## src/rtl/block_stream_gen_pkg.sv

```systemverilog
// Shared op codes, FSM states, ASCII constants and word lengths for the
// begin/end block stream generator.
package block_stream_pkg;

    typedef enum logic [1:0] {
        OP_BEGIN = 2'b00,
        OP_END   = 2'b01,
        OP_SPACE = 2'b10,
        OP_JUNK  = 2'b11
    } op_t;

    typedef enum logic [1:0] {
        ST_IDLE = 2'b00,
        ST_EMIT = 2'b01,
        ST_SEP  = 2'b10
    } state_t;

    localparam logic [7:0] ASCII_SP    = 8'h20;
    localparam logic [7:0] CASE_OFFSET = 8'h20;

    localparam logic [2:0] LEN_BEGIN = 3'd5;
    localparam logic [2:0] LEN_END   = 3'd3;
    localparam logic [2:0] LEN_JUNK  = 3'd3;
    localparam logic [2:0] LEN_SPACE = 3'd0;

    function automatic logic [2:0] wordLen(input op_t op);
        case (op)
            OP_BEGIN: wordLen = LEN_BEGIN;
            OP_END:   wordLen = LEN_END;
            OP_JUNK:  wordLen = LEN_JUNK;
            default:  wordLen = LEN_SPACE;
        endcase
    endfunction

endpackage

```

## src/rtl/block_stream_gen_if.sv

```systemverilog
// Command and character handshakes plus reference status of the block stream
// generator; master is the generator side, slave is the command source/consumer.
interface block_stream_gen_if #(
    parameter int DEPTH_W = 32
);
    logic                      cmd_valid;
    logic                      cmd_ready;
    logic [1:0]                cmd_op;
    logic [4:0]                cmd_case;
    logic                      char_valid;
    logic                      char_ready;
    logic [7:0]                char_data;
    logic signed [DEPTH_W-1:0] depth;
    logic                      broken;
    logic                      expect_ok;

    modport master (
        input  cmd_valid, cmd_op, cmd_case, char_ready,
        output cmd_ready, char_valid, char_data, depth, broken, expect_ok
    );

    modport slave (
        output cmd_valid, cmd_op, cmd_case, char_ready,
        input  cmd_ready, char_valid, char_data, depth, broken, expect_ok
    );
endinterface

```

## src/rtl/block_stream_gen_word_rom.sv

```systemverilog
// Combinational word ROM: (op, character index, case bit) -> ASCII byte and a
// flag marking the last character of the word.
module block_word_rom
    import block_stream_pkg::*;
(
    input  op_t        i_op,
    input  logic [2:0] i_idx,
    input  logic       i_upper,
    output logic [7:0] o_byte,
    output logic       o_last
);

    logic [7:0] w_lower;
    logic       w_inWord;

    always_comb begin
        w_lower = ASCII_SP;
        case (i_op)
            OP_BEGIN: begin
                case (i_idx)
                    3'd0:    w_lower = 8'h62;
                    3'd1:    w_lower = 8'h65;
                    3'd2:    w_lower = 8'h67;
                    3'd3:    w_lower = 8'h69;
                    3'd4:    w_lower = 8'h6E;
                    default: w_lower = ASCII_SP;
                endcase
            end
            OP_END: begin
                case (i_idx)
                    3'd0:    w_lower = 8'h65;
                    3'd1:    w_lower = 8'h6E;
                    3'd2:    w_lower = 8'h64;
                    default: w_lower = ASCII_SP;
                endcase
            end
            OP_JUNK: begin
                case (i_idx)
                    3'd0:    w_lower = 8'h62;
                    3'd1:    w_lower = 8'h65;
                    3'd2:    w_lower = 8'h67;
                    default: w_lower = ASCII_SP;
                endcase
            end
            default: w_lower = ASCII_SP;
        endcase
    end

    // Case bits only apply inside the word, so the padding space is never shifted.
    assign w_inWord = (i_idx < wordLen(i_op));
    assign o_byte   = (w_inWord && i_upper) ? (w_lower - CASE_OFFSET) : w_lower;
    assign o_last   = (i_idx == (wordLen(i_op) - 3'd1));

endmodule

```

## src/rtl/block_stream_gen.sv

```systemverilog
// Byte-serial ASCII stream generator for begin/end words, with a reference
// nesting depth and sticky underflow flag committed at each word's trailing space.
module block_stream_gen
    import block_stream_pkg::*;
#(
    parameter int DEPTH_W = 32
)(
    input logic                 clk,
    input logic                 reset,
    block_stream_gen_if.master  bus
);

    localparam logic signed [DEPTH_W-1:0] DEPTH_MAX  = {1'b0, {(DEPTH_W-1){1'b1}}};
    localparam logic signed [DEPTH_W-1:0] DEPTH_ZERO = '0;
    localparam logic signed [DEPTH_W-1:0] DEPTH_ONE  = {{(DEPTH_W-1){1'b0}}, 1'b1};

    state_t                    r_state;
    op_t                       r_op;
    logic [4:0]                r_case;
    logic [2:0]                r_idx;
    logic                      r_last;
    logic                      r_charValid;
    logic [7:0]                r_charData;
    logic signed [DEPTH_W-1:0] r_depth;
    logic                      r_broken;

    logic       w_accept;
    op_t        w_romOp;
    logic [2:0] w_nextIdx;
    logic [7:0] w_maskExt;
    logic [7:0] w_romByte;
    logic       w_romLast;

    // The ROM looks one character ahead so the next byte can be registered.
    assign w_accept  = (r_state == ST_IDLE) && bus.cmd_valid;
    assign w_romOp   = w_accept ? op_t'(bus.cmd_op) : r_op;
    assign w_nextIdx = w_accept ? 3'd0 : (r_idx + 3'd1);
    assign w_maskExt = {3'b000, (w_accept ? bus.cmd_case : r_case)};

    block_word_rom u_rom (
        .i_op    (w_romOp),
        .i_idx   (w_nextIdx),
        .i_upper (w_maskExt[w_nextIdx]),
        .o_byte  (w_romByte),
        .o_last  (w_romLast)
    );

    always_ff @(posedge clk or negedge reset) begin
        if (!reset) begin
            r_state     <= ST_IDLE;
            r_op        <= OP_SPACE;
            r_case      <= '0;
            r_idx       <= '0;
            r_last      <= 1'b0;
            r_charValid <= 1'b0;
            r_charData  <= ASCII_SP;
            r_depth     <= DEPTH_ZERO;
            r_broken    <= 1'b0;
        end else begin
            case (r_state)
                ST_IDLE: begin
                    if (bus.cmd_valid) begin
                        r_op        <= op_t'(bus.cmd_op);
                        r_case      <= bus.cmd_case;
                        r_idx       <= 3'd0;
                        r_charValid <= 1'b1;
                        if (op_t'(bus.cmd_op) == OP_SPACE) begin
                            r_state    <= ST_SEP;
                            r_charData <= ASCII_SP;
                        end else begin
                            r_state    <= ST_EMIT;
                            r_charData <= w_romByte;
                            r_last     <= w_romLast;
                        end
                    end
                end
                ST_EMIT: begin
                    if (bus.char_ready) begin
                        if (r_last) begin
                            r_state    <= ST_SEP;
                            r_charData <= ASCII_SP;
                        end else begin
                            r_idx      <= w_nextIdx;
                            r_charData <= w_romByte;
                            r_last     <= w_romLast;
                        end
                    end
                end
                ST_SEP: begin
                    if (bus.char_ready) begin
                        r_state     <= ST_IDLE;
                        r_charValid <= 1'b0;
                        // Depth only moves once the whole word has left the block.
                        case (r_op)
                            OP_BEGIN: if (r_depth != DEPTH_MAX) r_depth <= r_depth + DEPTH_ONE;
                            OP_END: begin
                                if (r_depth == DEPTH_ZERO) r_broken <= 1'b1;
                                else                       r_depth  <= r_depth - DEPTH_ONE;
                            end
                            default: ;
                        endcase
                    end
                end
                default: begin
                    r_state     <= ST_IDLE;
                    r_charValid <= 1'b0;
                end
            endcase
        end
    end

    assign bus.cmd_ready  = (r_state == ST_IDLE);
    assign bus.char_valid = r_charValid;
    assign bus.char_data  = r_charData;
    assign bus.depth      = r_depth;
    assign bus.broken     = r_broken;
    assign bus.expect_ok  = (r_depth == DEPTH_ZERO) && !r_broken;

endmodule

```

## src/flat_wrapper.sv

```systemverilog
// flat-port wrapper written by rule: the top's interface ports become plain ports
module block_stream_gen_flat import block_stream_pkg::*;
#(
    parameter int DEPTH_W = 32
)
  (clk, reset, bus_cmd_valid, bus_cmd_op, bus_cmd_case, bus_char_ready, bus_cmd_ready, bus_char_valid, bus_char_data, bus_depth, bus_broken, bus_expect_ok);
  block_stream_gen_if #(.DEPTH_W(DEPTH_W)) bus_i ();
  input logic clk;
  input logic reset;
  input wire logic [$bits(bus_i.cmd_valid)-1:0] bus_cmd_valid;
  input wire logic [$bits(bus_i.cmd_op)-1:0] bus_cmd_op;
  input wire logic [$bits(bus_i.cmd_case)-1:0] bus_cmd_case;
  input wire logic [$bits(bus_i.char_ready)-1:0] bus_char_ready;
  output wire logic [$bits(bus_i.cmd_ready)-1:0] bus_cmd_ready;
  output wire logic [$bits(bus_i.char_valid)-1:0] bus_char_valid;
  output wire logic [$bits(bus_i.char_data)-1:0] bus_char_data;
  output wire logic [$bits(bus_i.depth)-1:0] bus_depth;
  output wire logic [$bits(bus_i.broken)-1:0] bus_broken;
  output wire logic [$bits(bus_i.expect_ok)-1:0] bus_expect_ok;
  assign bus_i.cmd_valid = bus_cmd_valid;
  assign bus_i.cmd_op = bus_cmd_op;
  assign bus_i.cmd_case = bus_cmd_case;
  assign bus_i.char_ready = bus_char_ready;
  assign bus_cmd_ready = bus_i.cmd_ready;
  assign bus_char_valid = bus_i.char_valid;
  assign bus_char_data = bus_i.char_data;
  assign bus_depth = bus_i.depth;
  assign bus_broken = bus_i.broken;
  assign bus_expect_ok = bus_i.expect_ok;
  block_stream_gen #(.DEPTH_W(DEPTH_W)) u_core (.clk(clk), .reset(reset), .bus(bus_i));
endmodule
```

## config.mk

```make
export PLATFORM = ihp-sg13g2
export DESIGN_NAME = block_stream_gen_flat
export DESIGN_NICKNAME = d
export VERILOG_FILES = /design/src/rtl/block_stream_gen_pkg.sv /design/src/rtl/block_stream_gen_if.sv /design/src/rtl/block_stream_gen_word_rom.sv /design/src/rtl/block_stream_gen.sv /design/src/flat_wrapper.sv
export SDC_FILE = /design/constraint.sdc
export NUM_CORES = 1
export LEC_CHECK = 0
export BUFFER_PORTS_ARGS = -buffer_cell sg13g2_buf_2
export CAP_MARGIN = 25
export CORE_AREA = 20 20 150 153
export CTS_BUF_LIST = sg13g2_buf_2
export DETAILED_ROUTE_END_ITERATION = 6
export DIE_AREA = 0 0 170 173
export SLEW_MARGIN = 10
export SYNTH_ARGS = -nofsm -noshare
export SYNTH_HDL_FRONTEND = slang
export SYNTH_SLANG_ARGS = --single-unit
```

## constraint.sdc

```tcl
create_clock -name clk -period 4.3 [get_ports clk]
set_clock_uncertainty 0.1 [all_clocks]
set_input_delay 0.215 -clock clk [delete_from_list [all_inputs] [get_ports clk]]
set_output_delay 0.215 -clock clk [all_outputs]
set_load 0.01 [all_outputs]
```

# [Word-level counts from Yosys, hierarchy flattened]
# Index checks and enable logic that the tools add are counted.
[word_totals] elab_cells=94 reg_bits=55 output_inout_bits=44
[op_classes] n_mux=37 reduce_logical=20 addsub=5 bitwise_logic=1 n_eq_ne=20 magnitude_cmp=2
[ops] operator="$mux 32" n=2
[ops] operator="$pmux 32 s2" n=1
[ops] operator="$pmux 7 s3" n=2
[ops] operator="$mux 8" n=5
[ops] operator="$pmux 7 s5" n=1
[ops] operator="$add 32x2->32 const B" n=1
[ops] operator="$logic_not 32->1" n=1
[ops] operator="$ne 32x32->1 const B" n=1
[ops] operator="$sub 32x2->32 const B" n=1
[ops] operator="$pmux 8 s3" n=1
[ops] operator="$pmux 8 s2" n=1
[ops] operator="$reduce_and 4->1" n=4
[ops] operator="$mux 2" n=6
[ops] operator="$mux 3" n=4
[ops] operator="$ne 2x2->1 const B" n=6
[ops] operator="$pmux 3 s2" n=2
[ops] operator="$sub 8x6->8 const B" n=1
[ops] operator="$mux 1" n=7
[ops] operator="$eq 2x1->1 const B" n=3
[ops] operator="$eq 2x2->1 const B" n=3
[ops] operator="$eq 3x2->1 const B" n=2
[ops] operator="$logic_not 2->1" n=3
[ops] operator="$pmux 2 s3" n=1
[ops] operator="$reduce_and 3->1" n=2
[ops] operator="other kinds (20)" n=24

# [Depth between registers and ports, before layout]
# Gate-level depths: netlist of run 1.
[depth] depth_word=12 depth_mapped=11 ltp_nobuf=9

# [Cells and area by module]
# A second synthesis of run 1 with hierarchy kept.
[unflattened] cells_unflattened=479 area_unflattened_um2=7236.8
[modules_own_cells] module="block_stream_gen" cells_each=436 area_each_um2=6710.7 n_inst=1 seq_area_each_um2=2694.4
[modules_own_cells] module="block_word_rom" cells_each=43 area_each_um2=526.1 n_inst=1 seq_area_each_um2=0.0

# [Least setup slack after synthesis of run 1]
# No wires, ideal clock.
[synth_timing] path_kind="register -> register" start="register u_core.r_depth[1] (netlist: u_core.bus.depth[1])" end="register u_core.r_depth[22] (netlist: u_core.bus.depth[22])" path_buffers=4 synth_period_minus_slack_ps=1687 arrival_ps=1463 slack_ps=2613 path_stages_with_launch=12 cell_sequence="dfrbpq_1 -> buf_4 -> or4_1 -> buf_4 -> nor2_2 -> nand4_1 -> nor4_2 -> or2_1 -> buf_8 -> buf_16 -> a21oi_2 -> xor2_1"
[synth_via] elab_chain_cells=3
[synth_lines] element="start, declared" line="block_stream_gen.sv:24" text="logic signed [DEPTH_W-1:0] r_depth;"
[synth_lines] element="start signal, assigned" line="block_stream_gen.sv:95" text="OP_BEGIN: if (r_depth != DEPTH_MAX) r_depth <= r_depth + DEPTH_ONE;"
[synth_lines] element="start signal, assigned" line="block_stream_gen.sv:98" text="else r_depth <= r_depth - DEPTH_ONE;"
[synth_lines] element="$sub 32x2->32, or another cell as far along" line="block_stream_gen.sv:98"
[synth_lines] element="$mux 32, or another cell as far along" line="block_stream_gen.sv:97" text="if (r_depth == DEPTH_ZERO) r_broken <= 1'b1;"
[synth_lines] element="$pmux 32 s2 or $reduce_and 5->1 (tied branches)"
# Several ways; a longest one is shown, not always the timed one. The select of a mux whose other input is x is not followed.
# A chain may end at the register's enable or synchronous reset.

# [Final worst setup path of run 1]
[layout_timing] start="register u_core.r_depth[8] (netlist: u_core.bus.depth[8])" end="register u_core.r_depth[6] (netlist: u_core.bus.depth[6])"
[layout_via] elab_chain_cells=3
[layout_lines] element="$ne 32x32->1 or $logic_not 32->1 (tied branches)" line="block_stream_gen.sv:95, block_stream_gen.sv:97"
[layout_lines] element="$ne 2x1->1 (no source line) or $ne 2x2->1 (tied branches)"
[layout_lines] element="$reduce_and 5->1 (no source line) *"
# Mark *: on every way between the ends. The rest lies on a longest branch, timed or not.

==> reports/results.ini, run 1 <==
[status]
status=finished clean

[critical_path]
cpMostUsedCell=buf_1
worstSetupPathType=flop to flop
arrival_ns=2.41
crit_buf_inv=3
crit_chain=buf_1, or3_1, nor2_1, nand4_1, nor4_2, or2_1, buf_1, buf_1, nor2_1, xnor2_1
cpMaxStageDelayCell=nand4_1
timing.rr.end=u_core.bus.depth[6]
crit_required_ns=4.37
r2r_cells=10
crit_family=simple AND/OR/NAND/NOR gates
r2r_start=u_core.bus.depth[8]
max_stage_delay_ns=0.30
end_kind=flop
reg2reg_slack_ns=1.96
startpoint_type=flop
path_max_fanout=8

[detailed_routing]
drt_wl_total_um=13560
avgRoutedWirePerCell_um=26.91
dr_wl_metal4_um=463
drc=0
drt-initial-drc-count=211
wl_metal3_um=6450
vias=3384
final_antenna_net_count=0
top_layer_used=Metal4
metal2_length_um=6649
avgViaCountPerCell=6.714
drtPass1Iterations=4

[clock_network]
cts.clk_slew.worst_paths_ns=0.08
cts_tree=built
htreeDepth=3
cts_setup_buffers=0
cts_buffer_depth=2
insertion_delay_ns=0.27
cts_sinks=53
cts_root_buffer=buf_2
cts_buffers=9

[sta]
fin_setup_tns_ns=0
max_freq_ghz=0.4274
fin_crit_sh=0.5442
setup_violations=0
tightest_slew_ns=0.3034
grt_setup_unrepaired=no
relSlewSlack=0.8790
final-hold-violation-count=0
fin_crit_ns=2.340
finalMaxSlewViolations=0
drv_fanout=0

[grt]
track_usage=0.06311
grt_pass1_vias=3396
grt_max_degree=9
grt_pass1_wl_um=21540
gr-total-overflow=0
antenna_found_initial=0

[synthesis]
ys_seq_elements=53
ys_warn_count=1
ys_types=33
syn_area_per_cell_um2=14.85
synth_area_um2=6653
synth-seq-area-share=0.3903
synth_top_flop_cell=dfrbpq_1
synthCells=448

[final_layout]
drive_gt1_frac=0.1627
synthToLayoutAreaGrowth_pct=5.699
nNetsFinal=514
diodes=0
fillers=1066
final_area_um2=7033

[die]
boundaryPins=55
die_y_um=173
dieArea_um2=29410
rows=34
n_tap_cell=0
core_area_um2=16660
start_util=0.3995
die_w_um=170

[hold_path]
min_to=u_core.r_case[3]
hold_path.class=primary input to flop
worstHoldPathCells=2
hp-start=bus_cmd_case[3]

[power]
p_per_area_nw_per_um2=239.7
ir_drop_uv=6697
leakagePower_nw=622.5

[placement]
place_area_um2=6918
dpl.hpwl_um=10790
port-buffer-count=52
gp_congestion=0.4891

[job]
drv_cap=0

==> repair_timing <==
action / CTS / global route
gates resized for setup: 0 / 0
endpoints found under the setup margin: 0 / 0
hold buffers: 0 / 1
hold endpoints to repair: 0 / 1
==> state kept, by name, indices dropped and copies added (netlist names) <==
signal	cells
u_core.bus.char_valid	1
u_core.bus.depth	32
u_core.bus.char_data	6
u_core.r_state	2
u_core.r_idx	3
u_core.r_case	5
u_core.r_last	1
u_core.bus.broken	1
u_core.r_op	2
==> worst max-delay path by stage <==
| stage | start | endpoint | slack (ns) | depth (start not counted) |
|---|---|---|---|---|
| floorplan | u_core.bus.depth[1] | u_core.bus.depth[22] | 2.61 | 11 |
| global placement | u_core.bus.depth[8] | u_core.bus.depth[5] | 2.11 | 10 |
| detailed placement | u_core.bus.depth[0] | u_core.bus.depth[6] | 2.01 | 9 |
| CTS | u_core.bus.depth[8] | u_core.bus.depth[6] | 1.99 | 10 |
| global route | u_core.bus.depth[5] | u_core.bus.depth[6] | 1.78 | 10 |
| finish | u_core.bus.depth[8] | u_core.bus.depth[6] | 1.96 | 10 |
==> cells in the final DEF, fill, tap and decap left out, drive strengths merged, types with 2 or more instances in the layout <==
cell / instances
a22oi: 12
nand2: 35
inv: 25
and2: 10
or3: 5
tielo: 2
nor4: 10
nand2b: 7
a21o: 6
or2: 5
xor2: 21
dfrbpq: 53
o21ai: 27
and4: 6
or4: 7
nor2: 46
a21oi: 34
buf: 93
nor3: 17
nor2b: 7
nand3b: 3
mux2: 12
xnor2: 15
nand3: 16
nand4: 25
and3: 4
==> layer usage <==
metal	global-route usage	vias to the layer above
Metal1	-	1694
Metal2	0.1521	1590
Metal5	0	-
Metal3	0.1050	100
Metal4	0	0
==> cells in the mapped netlist, types with 7 or more instances <==
| library cell | instances | share of area |
|---|---|---|
| a22oi_1 | 12 | 0.020 |
| nand4_1 | 25 | 0.041 |
| or4_1 | 7 | 0.015 |
| nor2_2 | 11 | 0.018 |
| nand2_1 | 35 | 0.038 |
| buf_2 | 7 | 0.0095 |
| dfrbpq_1 | 53 | 0.39 |
| nand2b_1 | 7 | 0.0095 |
| xnor2_1 | 15 | 0.033 |
| a21oi_2 | 7 | 0.015 |
| mux2_1 | 12 | 0.033 |
| nor4_1 | 7 | 0.011 |
| buf_1 | 27 | 0.029 |
| nor3_1 | 17 | 0.023 |
| o21ai_1 | 27 | 0.037 |
| a21oi_1 | 27 | 0.037 |
| and2_1 | 10 | 0.014 |
| nor2b_1 | 7 | 0.0095 |
| nor2_1 | 35 | 0.038 |
| inv_1 | 22 | 0.018 |
| nand3_1 | 16 | 0.022 |
| xor2_1 | 21 | 0.046 |
==> where the power goes <==
part	internal, mW	switching [mW]
clock network	0.0438	0.104
registers	0.831	0.0880
logic	0.255	0.364
==> kinds of logic after synthesis <==
group / share of synthesized area
buffers and inverters: 0.08509
other: 0.001091
AND/OR/NAND/NOR: 0.2924
multiplexers: 0.03273
flip-flops: 0.3903
XOR/XNOR: 0.07854
AO/OA/AOI/OAI: 0.1199
==> per-stage QoR <==
stage | util | instances | hold slack, ns | total power [mW] | setup slack [ns]
after floorplan | - | 449 | 0.1791 | 1.382 | 2.613
after global placement | 0.4154 | 491 | 0.1752 | 1.539 | 2.109
after detailed placement | 0.4154 | 491 | 0.1815 | 1.546 | 2.010
after CTS | 0.4212 | 503 | 0.001886 | 1.691 | 1.989
after global routing | 0.4222 | 504 | 0.002087 | 1.790 | 1.780
final | 0.4222 | 504 | 0.04327 | 1.686 | 1.960
==> cell type report <==
cell class | instances | area (um2) | area share
Clock buffer | 9 | 81.65 | 0.01161
Clock inverter | 3 | 16.33 | 0.002322
Inverter | 22 | 119.8 | 0.01703
Multi-Input combinational cell | 330 | 3484 | 0.4954
Timing Repair Buffer | 85 | 720.3 | 0.1024
Tie cell | 2 | 14.52 | 0.002064
Sequential cell | 53 | 2596 | 0.3692
No activity file was read; power rests on OpenSTA's default activity.
==> run 2, diff against run 1 <==
==> constraint.sdc (replaced) <==
create_clock -name clk -period 2.15 [get_ports clk]
set_clock_uncertainty 0.1 [all_clocks]
set_input_delay 0.1075 -clock clk [delete_from_list [all_inputs] [get_ports clk]]
set_output_delay 0.1075 -clock clk [all_outputs]
set_load 0.01 [all_outputs]
==> run 2 against run 1 <==
Effect of this change: worst setup slack got worse by 1.8 ns; highest routed layer unchanged; non-clock buffer count increased by 15; fmax increased by 18%; utilization increased by 1.1 points; sequential cell count unchanged; routed wire length increased by 2.4%; clock power increased by 110%; sequential power increased by 100%; power increased by 100%; die area unchanged; register-to-register slack got worse by 1.8 ns; sequential share of layout area decreased by 0.95 points.
==> reports/results.ini, run 2 (synthesized netlist as in run 1, its figures left out) <==
[detailed_routing]
final_antenna_net_count=0
drt_wl_total_um=13890
drt-initial-drc-count=187
drtPass1Iterations=4
vias=3413
avgRoutedWirePerCell_um=26.75
avgViaCountPerCell=6.576
drc=0

[critical_path]
worstSetupPathType=flop to flop
crit_chain=or4_1, nor2_2, nand4_1, nor4_2, or2_1, buf_1, a21oi_1, xor2_1
crit_buf_inv=1
r2r_cells=8
crit_required_ns=2.22
startpoint_type=flop
timing.rr.end=u_core.bus.depth[15]
path_max_fanout=8
crit_family=simple AND/OR/NAND/NOR gates
r2r_start=u_core.bus.depth[0]
max_stage_delay_ns=0.27
reg2reg_slack_ns=0.17
end_kind=flop
arrival_ns=2.05
cpMaxStageDelayCell=or4_1

[die]
core_area_um2=16660
rows=34
die_w_um=170
die_y_um=173
dieArea_um2=29410
n_tap_cell=0
boundaryPins=55
start_util=0.3995

[grt]
grt_pass1_vias=3504
grt_max_degree=9
gr-total-overflow=0
track_usage=0.06425
antenna_found_initial=0
grt_pass1_wl_um=22050

[placement]
dpl.hpwl_um=10970
port-buffer-count=52
gp_congestion=0.4841
dp_slack_ns=0.1725
placedCellCount=498

[sta]
fin_setup_tns_ns=0
finalMaxSlewViolations=0
max_freq_ghz=0.5049
grt_setup_unrepaired=no
drv_fanout=0
setup_violations=0
fin_crit_ns=1.981
fin_crit_sh=0.9212
tightest_slew_ns=0.3416
final-hold-violation-count=0
relSlewSlack=0.8637
finalWorstSetupSlack_ns=0.1693

[final_layout]
nNetsFinal=529
drive_gt1_frac=0.1618
final_cells=519
final_common_cell=buf_2
largest_reg_flops=32
ff_latch_area_um2=2596
fillers=1049
diodes=0
finish.utilization=0.4333
multiInputGateArea_um2=3484
final_cell_mix=63 x buf_2, 53 x dfrbpq_1, 37 x buf_1, 35 x nand2_1, 35 x nor2_1
synthToLayoutAreaGrowth_pct=8.481

[clock_network]
cts_buffers=9
cts_root_buffer=buf_2
cts.clk_slew.worst_paths_ns=0.09
cts_sinks=53
cts_tree=built
cts_buffer_depth=2
insertion_delay_ns=0.28
htreeDepth=3

[hold_path]
min_to=u_core.r_state[1]
hp-start=bus_cmd_op[1]
hold_path.class=primary input to flop
worstHoldPathCells=4

[job]
drv_cap=0

[power]
ir_drop_uv=5179
leakagePower_nw=614.4
p_per_area_nw_per_um2=471.4
total_power_mw=3.402

[status]
status=finished clean

[run 2: changes by cell type in the layout (fill, tap and decap cells not counted), sizes merged]
cell / change
buf: +7
dlygate4sd3: +8
[run 2: worst min-delay path, delay by kind of cell]
family	cells	cell delay [ns]
and+or+nand+nor	1	0.10
AOI/OAI and AO/OA	2	0.14
buffers and inverters	1	0.06
[run 2: worst max path at each step]
stage | start | to | slack [ns] | cells past startpoint
finish | u_core.bus.depth[0] | u_core.bus.depth[15] | 0.17 | 8
global route | u_core.bus.depth[0] | u_core.bus.depth[22] | 0.04 | 8
CTS | u_core.bus.depth[0] | u_core.bus.depth[25] | 0.14 | 8
detailed placement | u_core.bus.depth[2] | u_core.bus.depth[28] | 0.17 | 8
global placement | u_core.bus.depth[1] | u_core.bus.depth[4] | 0.27 | 8
floorplan | u_core.bus.depth[1] | u_core.bus.depth[22] | 0.46 | 11
[run 2: timing repair]
item	in CTS	in global routing
hold buffers	9	0
setup buffers	0	0
setup endpoints to repair	0	2
hold endpoints to repair	13	0
resized for setup	0	1
[run 2: routing by layer]
metal	vias up	wire, um	GRT usage
Metal4	0	501	0
Metal2	1584	6836	0.1539
Metal5	-	0	0
Metal3	100	6547	0.1077
Metal1	1729	-	-
[run 2: power breakdown]
part           total (mW)  internal [mW]  switching, mW
registers            1.85           1.66          0.190
clock network       0.308         0.0880          0.219
logic                1.24          0.525          0.719
[run 2: cell type report]
cell class,instances,share of cell area
Clock buffer,9,0.01131
Clock inverter,3,0.002262
Sequential cell,53,0.3597
Multi-Input combinational cell,330,0.4827
Tie cell,2,0.002011
Timing Repair Buffer,100,0.1254
Inverter,22,0.01659
[run 2: through the flow]
step | cell area, um2 | hold WS [ns]
finish | 7218 | 0.07751
global route | 7218 | 0.07486
global placement | 6971 | 0.1769
detailed placement | 6971 | 0.1783
CTS | 7216 | 0.06818
floorplan | 6661 | 0.1045
==> run 3, diff against run 2 <==
==> constraint.sdc (replaced) <==
create_clock -name clk -period 2.15 [get_ports clk]
set_clock_uncertainty 0.1 [all_clocks]
set_input_delay 0.43 -clock clk [delete_from_list [all_inputs] [get_ports clk]]
set_output_delay 0.43 -clock clk [all_outputs]
set_load 0.01 [all_outputs]
==> run 3 against run 2 <==
Effect of this change: global-route usage barely moved; highest routed layer is now Metal5; critical path depth is 3 lower; worst hold slack improved by 0.12 ns; sequential power is essentially flat.
==> reports/results.ini, run 3 (synthesized netlist as in run 1, its figures left out) <==
[final_layout]
largest_reg_flops=32
finish.utilization=0.4288
nNetsFinal=525
final_cell_mix=62 x buf_2, 53 x dfrbpq_1, 41 x buf_1, 35 x nand2_1, 35 x nor2_1
diodes=0
drive_gt1_frac=0.1689
synthToLayoutAreaGrowth_pct=7.336
final_common_cell=buf_2

[sta]
tightest_slew_ns=0.3350
max_freq_ghz=0.5014
relSlewSlack=0.8664
setup_violations=0
finalMaxSlewViolations=0
fin_crit_sh=0.9276
fin_crit_ns=1.994
fin_setup_tns_ns=0
drv_fanout=0
grt_setup_unrepaired=no
finalWorstSetupSlack_ns=0.1557
final-hold-violation-count=0

[grt]
grt_pass1_wl_um=21900
grt_max_degree=9
antenna_found_initial=0
track_usage=0.06399
grt_pass1_vias=3472
gr-total-overflow=0

[clock_network]
cts_buffers=9
cts_buffer_depth=2
cts_tree=built
cts_root_buffer=buf_2
insertion_delay_ns=0.28
htreeDepth=3
cts_sinks=53
cts.clk_slew.worst_paths_ns=0.10

[die]
boundaryPins=55
dieArea_um2=29410
rows=34
n_tap_cell=0
die_w_um=170
start_util=0.3995
core_area_um2=16660
die_y_um=173

[placement]
port-buffer-count=52
dpl.hpwl_um=10900
gp_congestion=0.4835
dp_slack_ns=0.1987

[power]
p_per_area_nw_per_um2=477.6
total_power_mw=3.411
ir_drop_uv=5834
leakagePower_nw=617.3

[status]
status=finished clean

[detailed_routing]
drtPass1Iterations=4
drt-initial-drc-count=189
vias=3351
drc=0
drt_wl_total_um=13880
avgRoutedWirePerCell_um=26.95
avgViaCountPerCell=6.507
final_antenna_net_count=0

[critical_path]
crit_required_ns=1.62
arrival_ns=1.46
end_kind=output port
startpoint_type=flop
worstSetupPathType=flop to output port
path_max_fanout=7

[hold_path]
hold_path.class=flop to flop

[job]
drv_cap=0

## run 3: changes by cell type in the layout (fill, tap and decap cells not counted), sizes merged
| cell | change |
|---|---|
| dlygate4sd3 | -9 |
| buf | +5 |
## run 3: layout make-up
| class | count | area (um2) |
|---|---|---|
| clock buffer | 9 | 81.65 |
| clock inverter | 3 | 16.33 |
| fill | 1069 | 9515 |
| inverter | 22 | 119.8 |
| multi-input combinational | 330 | 3496 |
| sequential | 53 | 2596 |
| tie | 2 | 14.52 |
| timing repair buffer | 96 | 816.5 |
## run 3: final timing paths
check	start	end	slack (ns)	cells past startpoint
max	u_core.bus.depth[1]	bus_expect_ok	0.16	5
min	u_core.bus.char_data[2]	u_core.bus.char_data[2]	0.20	2
max reg2reg	u_core.bus.depth[1]	u_core.bus.depth[4]	0.22	9
min reg2reg	u_core.bus.char_data[2]	u_core.bus.char_data[2]	0.20	2
max in group asynchronous	reset	u_core.bus.broken	1.18	3
min in group asynchronous	reset	u_core.bus.depth[9]	0.31	1
## run 3: per-stage QoR
| stage | hold WS, ns | area, um2 | instances |
|---|---|---|---|
| 2_1_floorplan | 0.1791 | 6661 | 449 |
| 3_3_place_gp | 0.1762 | 7009 | 500 |
| 3_5_place_dp | 0.1764 | 7009 | 500 |
| 4_1_cts | 0.2012 | 7114 | 513 |
| 5_1_grt | 0.1924 | 7141 | 515 |
| 6_report | 0.1978 | 7141 | 515 |
## run 3: layer usage
metal,wire length [um],GRT usage
Metal2,6825,0.1530
Metal4,433,0.0004568
Metal3,6587,0.1071
Metal5,34,0
## run 3: where the power goes
part | switching, mW | internal [mW]
logic | 0.736 | 0.521
clock network | 0.221 | 0.0881
registers | 0.185 | 1.66
total | 1.14 | 2.27
## run 3: worst max-delay path, cell delays in order, from the launching register on
cell	delay, ns
dfrbpq_1	0.27
or4_1	0.28
nor2_2	0.13
nand4_1	0.22
nor4_2	0.15
buf_2	0.13
## run 3: repair_timing
item                                    CTS  global route
hold buffers                              0             0
endpoints found under the hold margin     0             0
setup buffers                             1             2
pin swaps                                 1             1
gates cloned                              0             0
endpoints found under the setup margin    1             2
resized for setup                         0             2
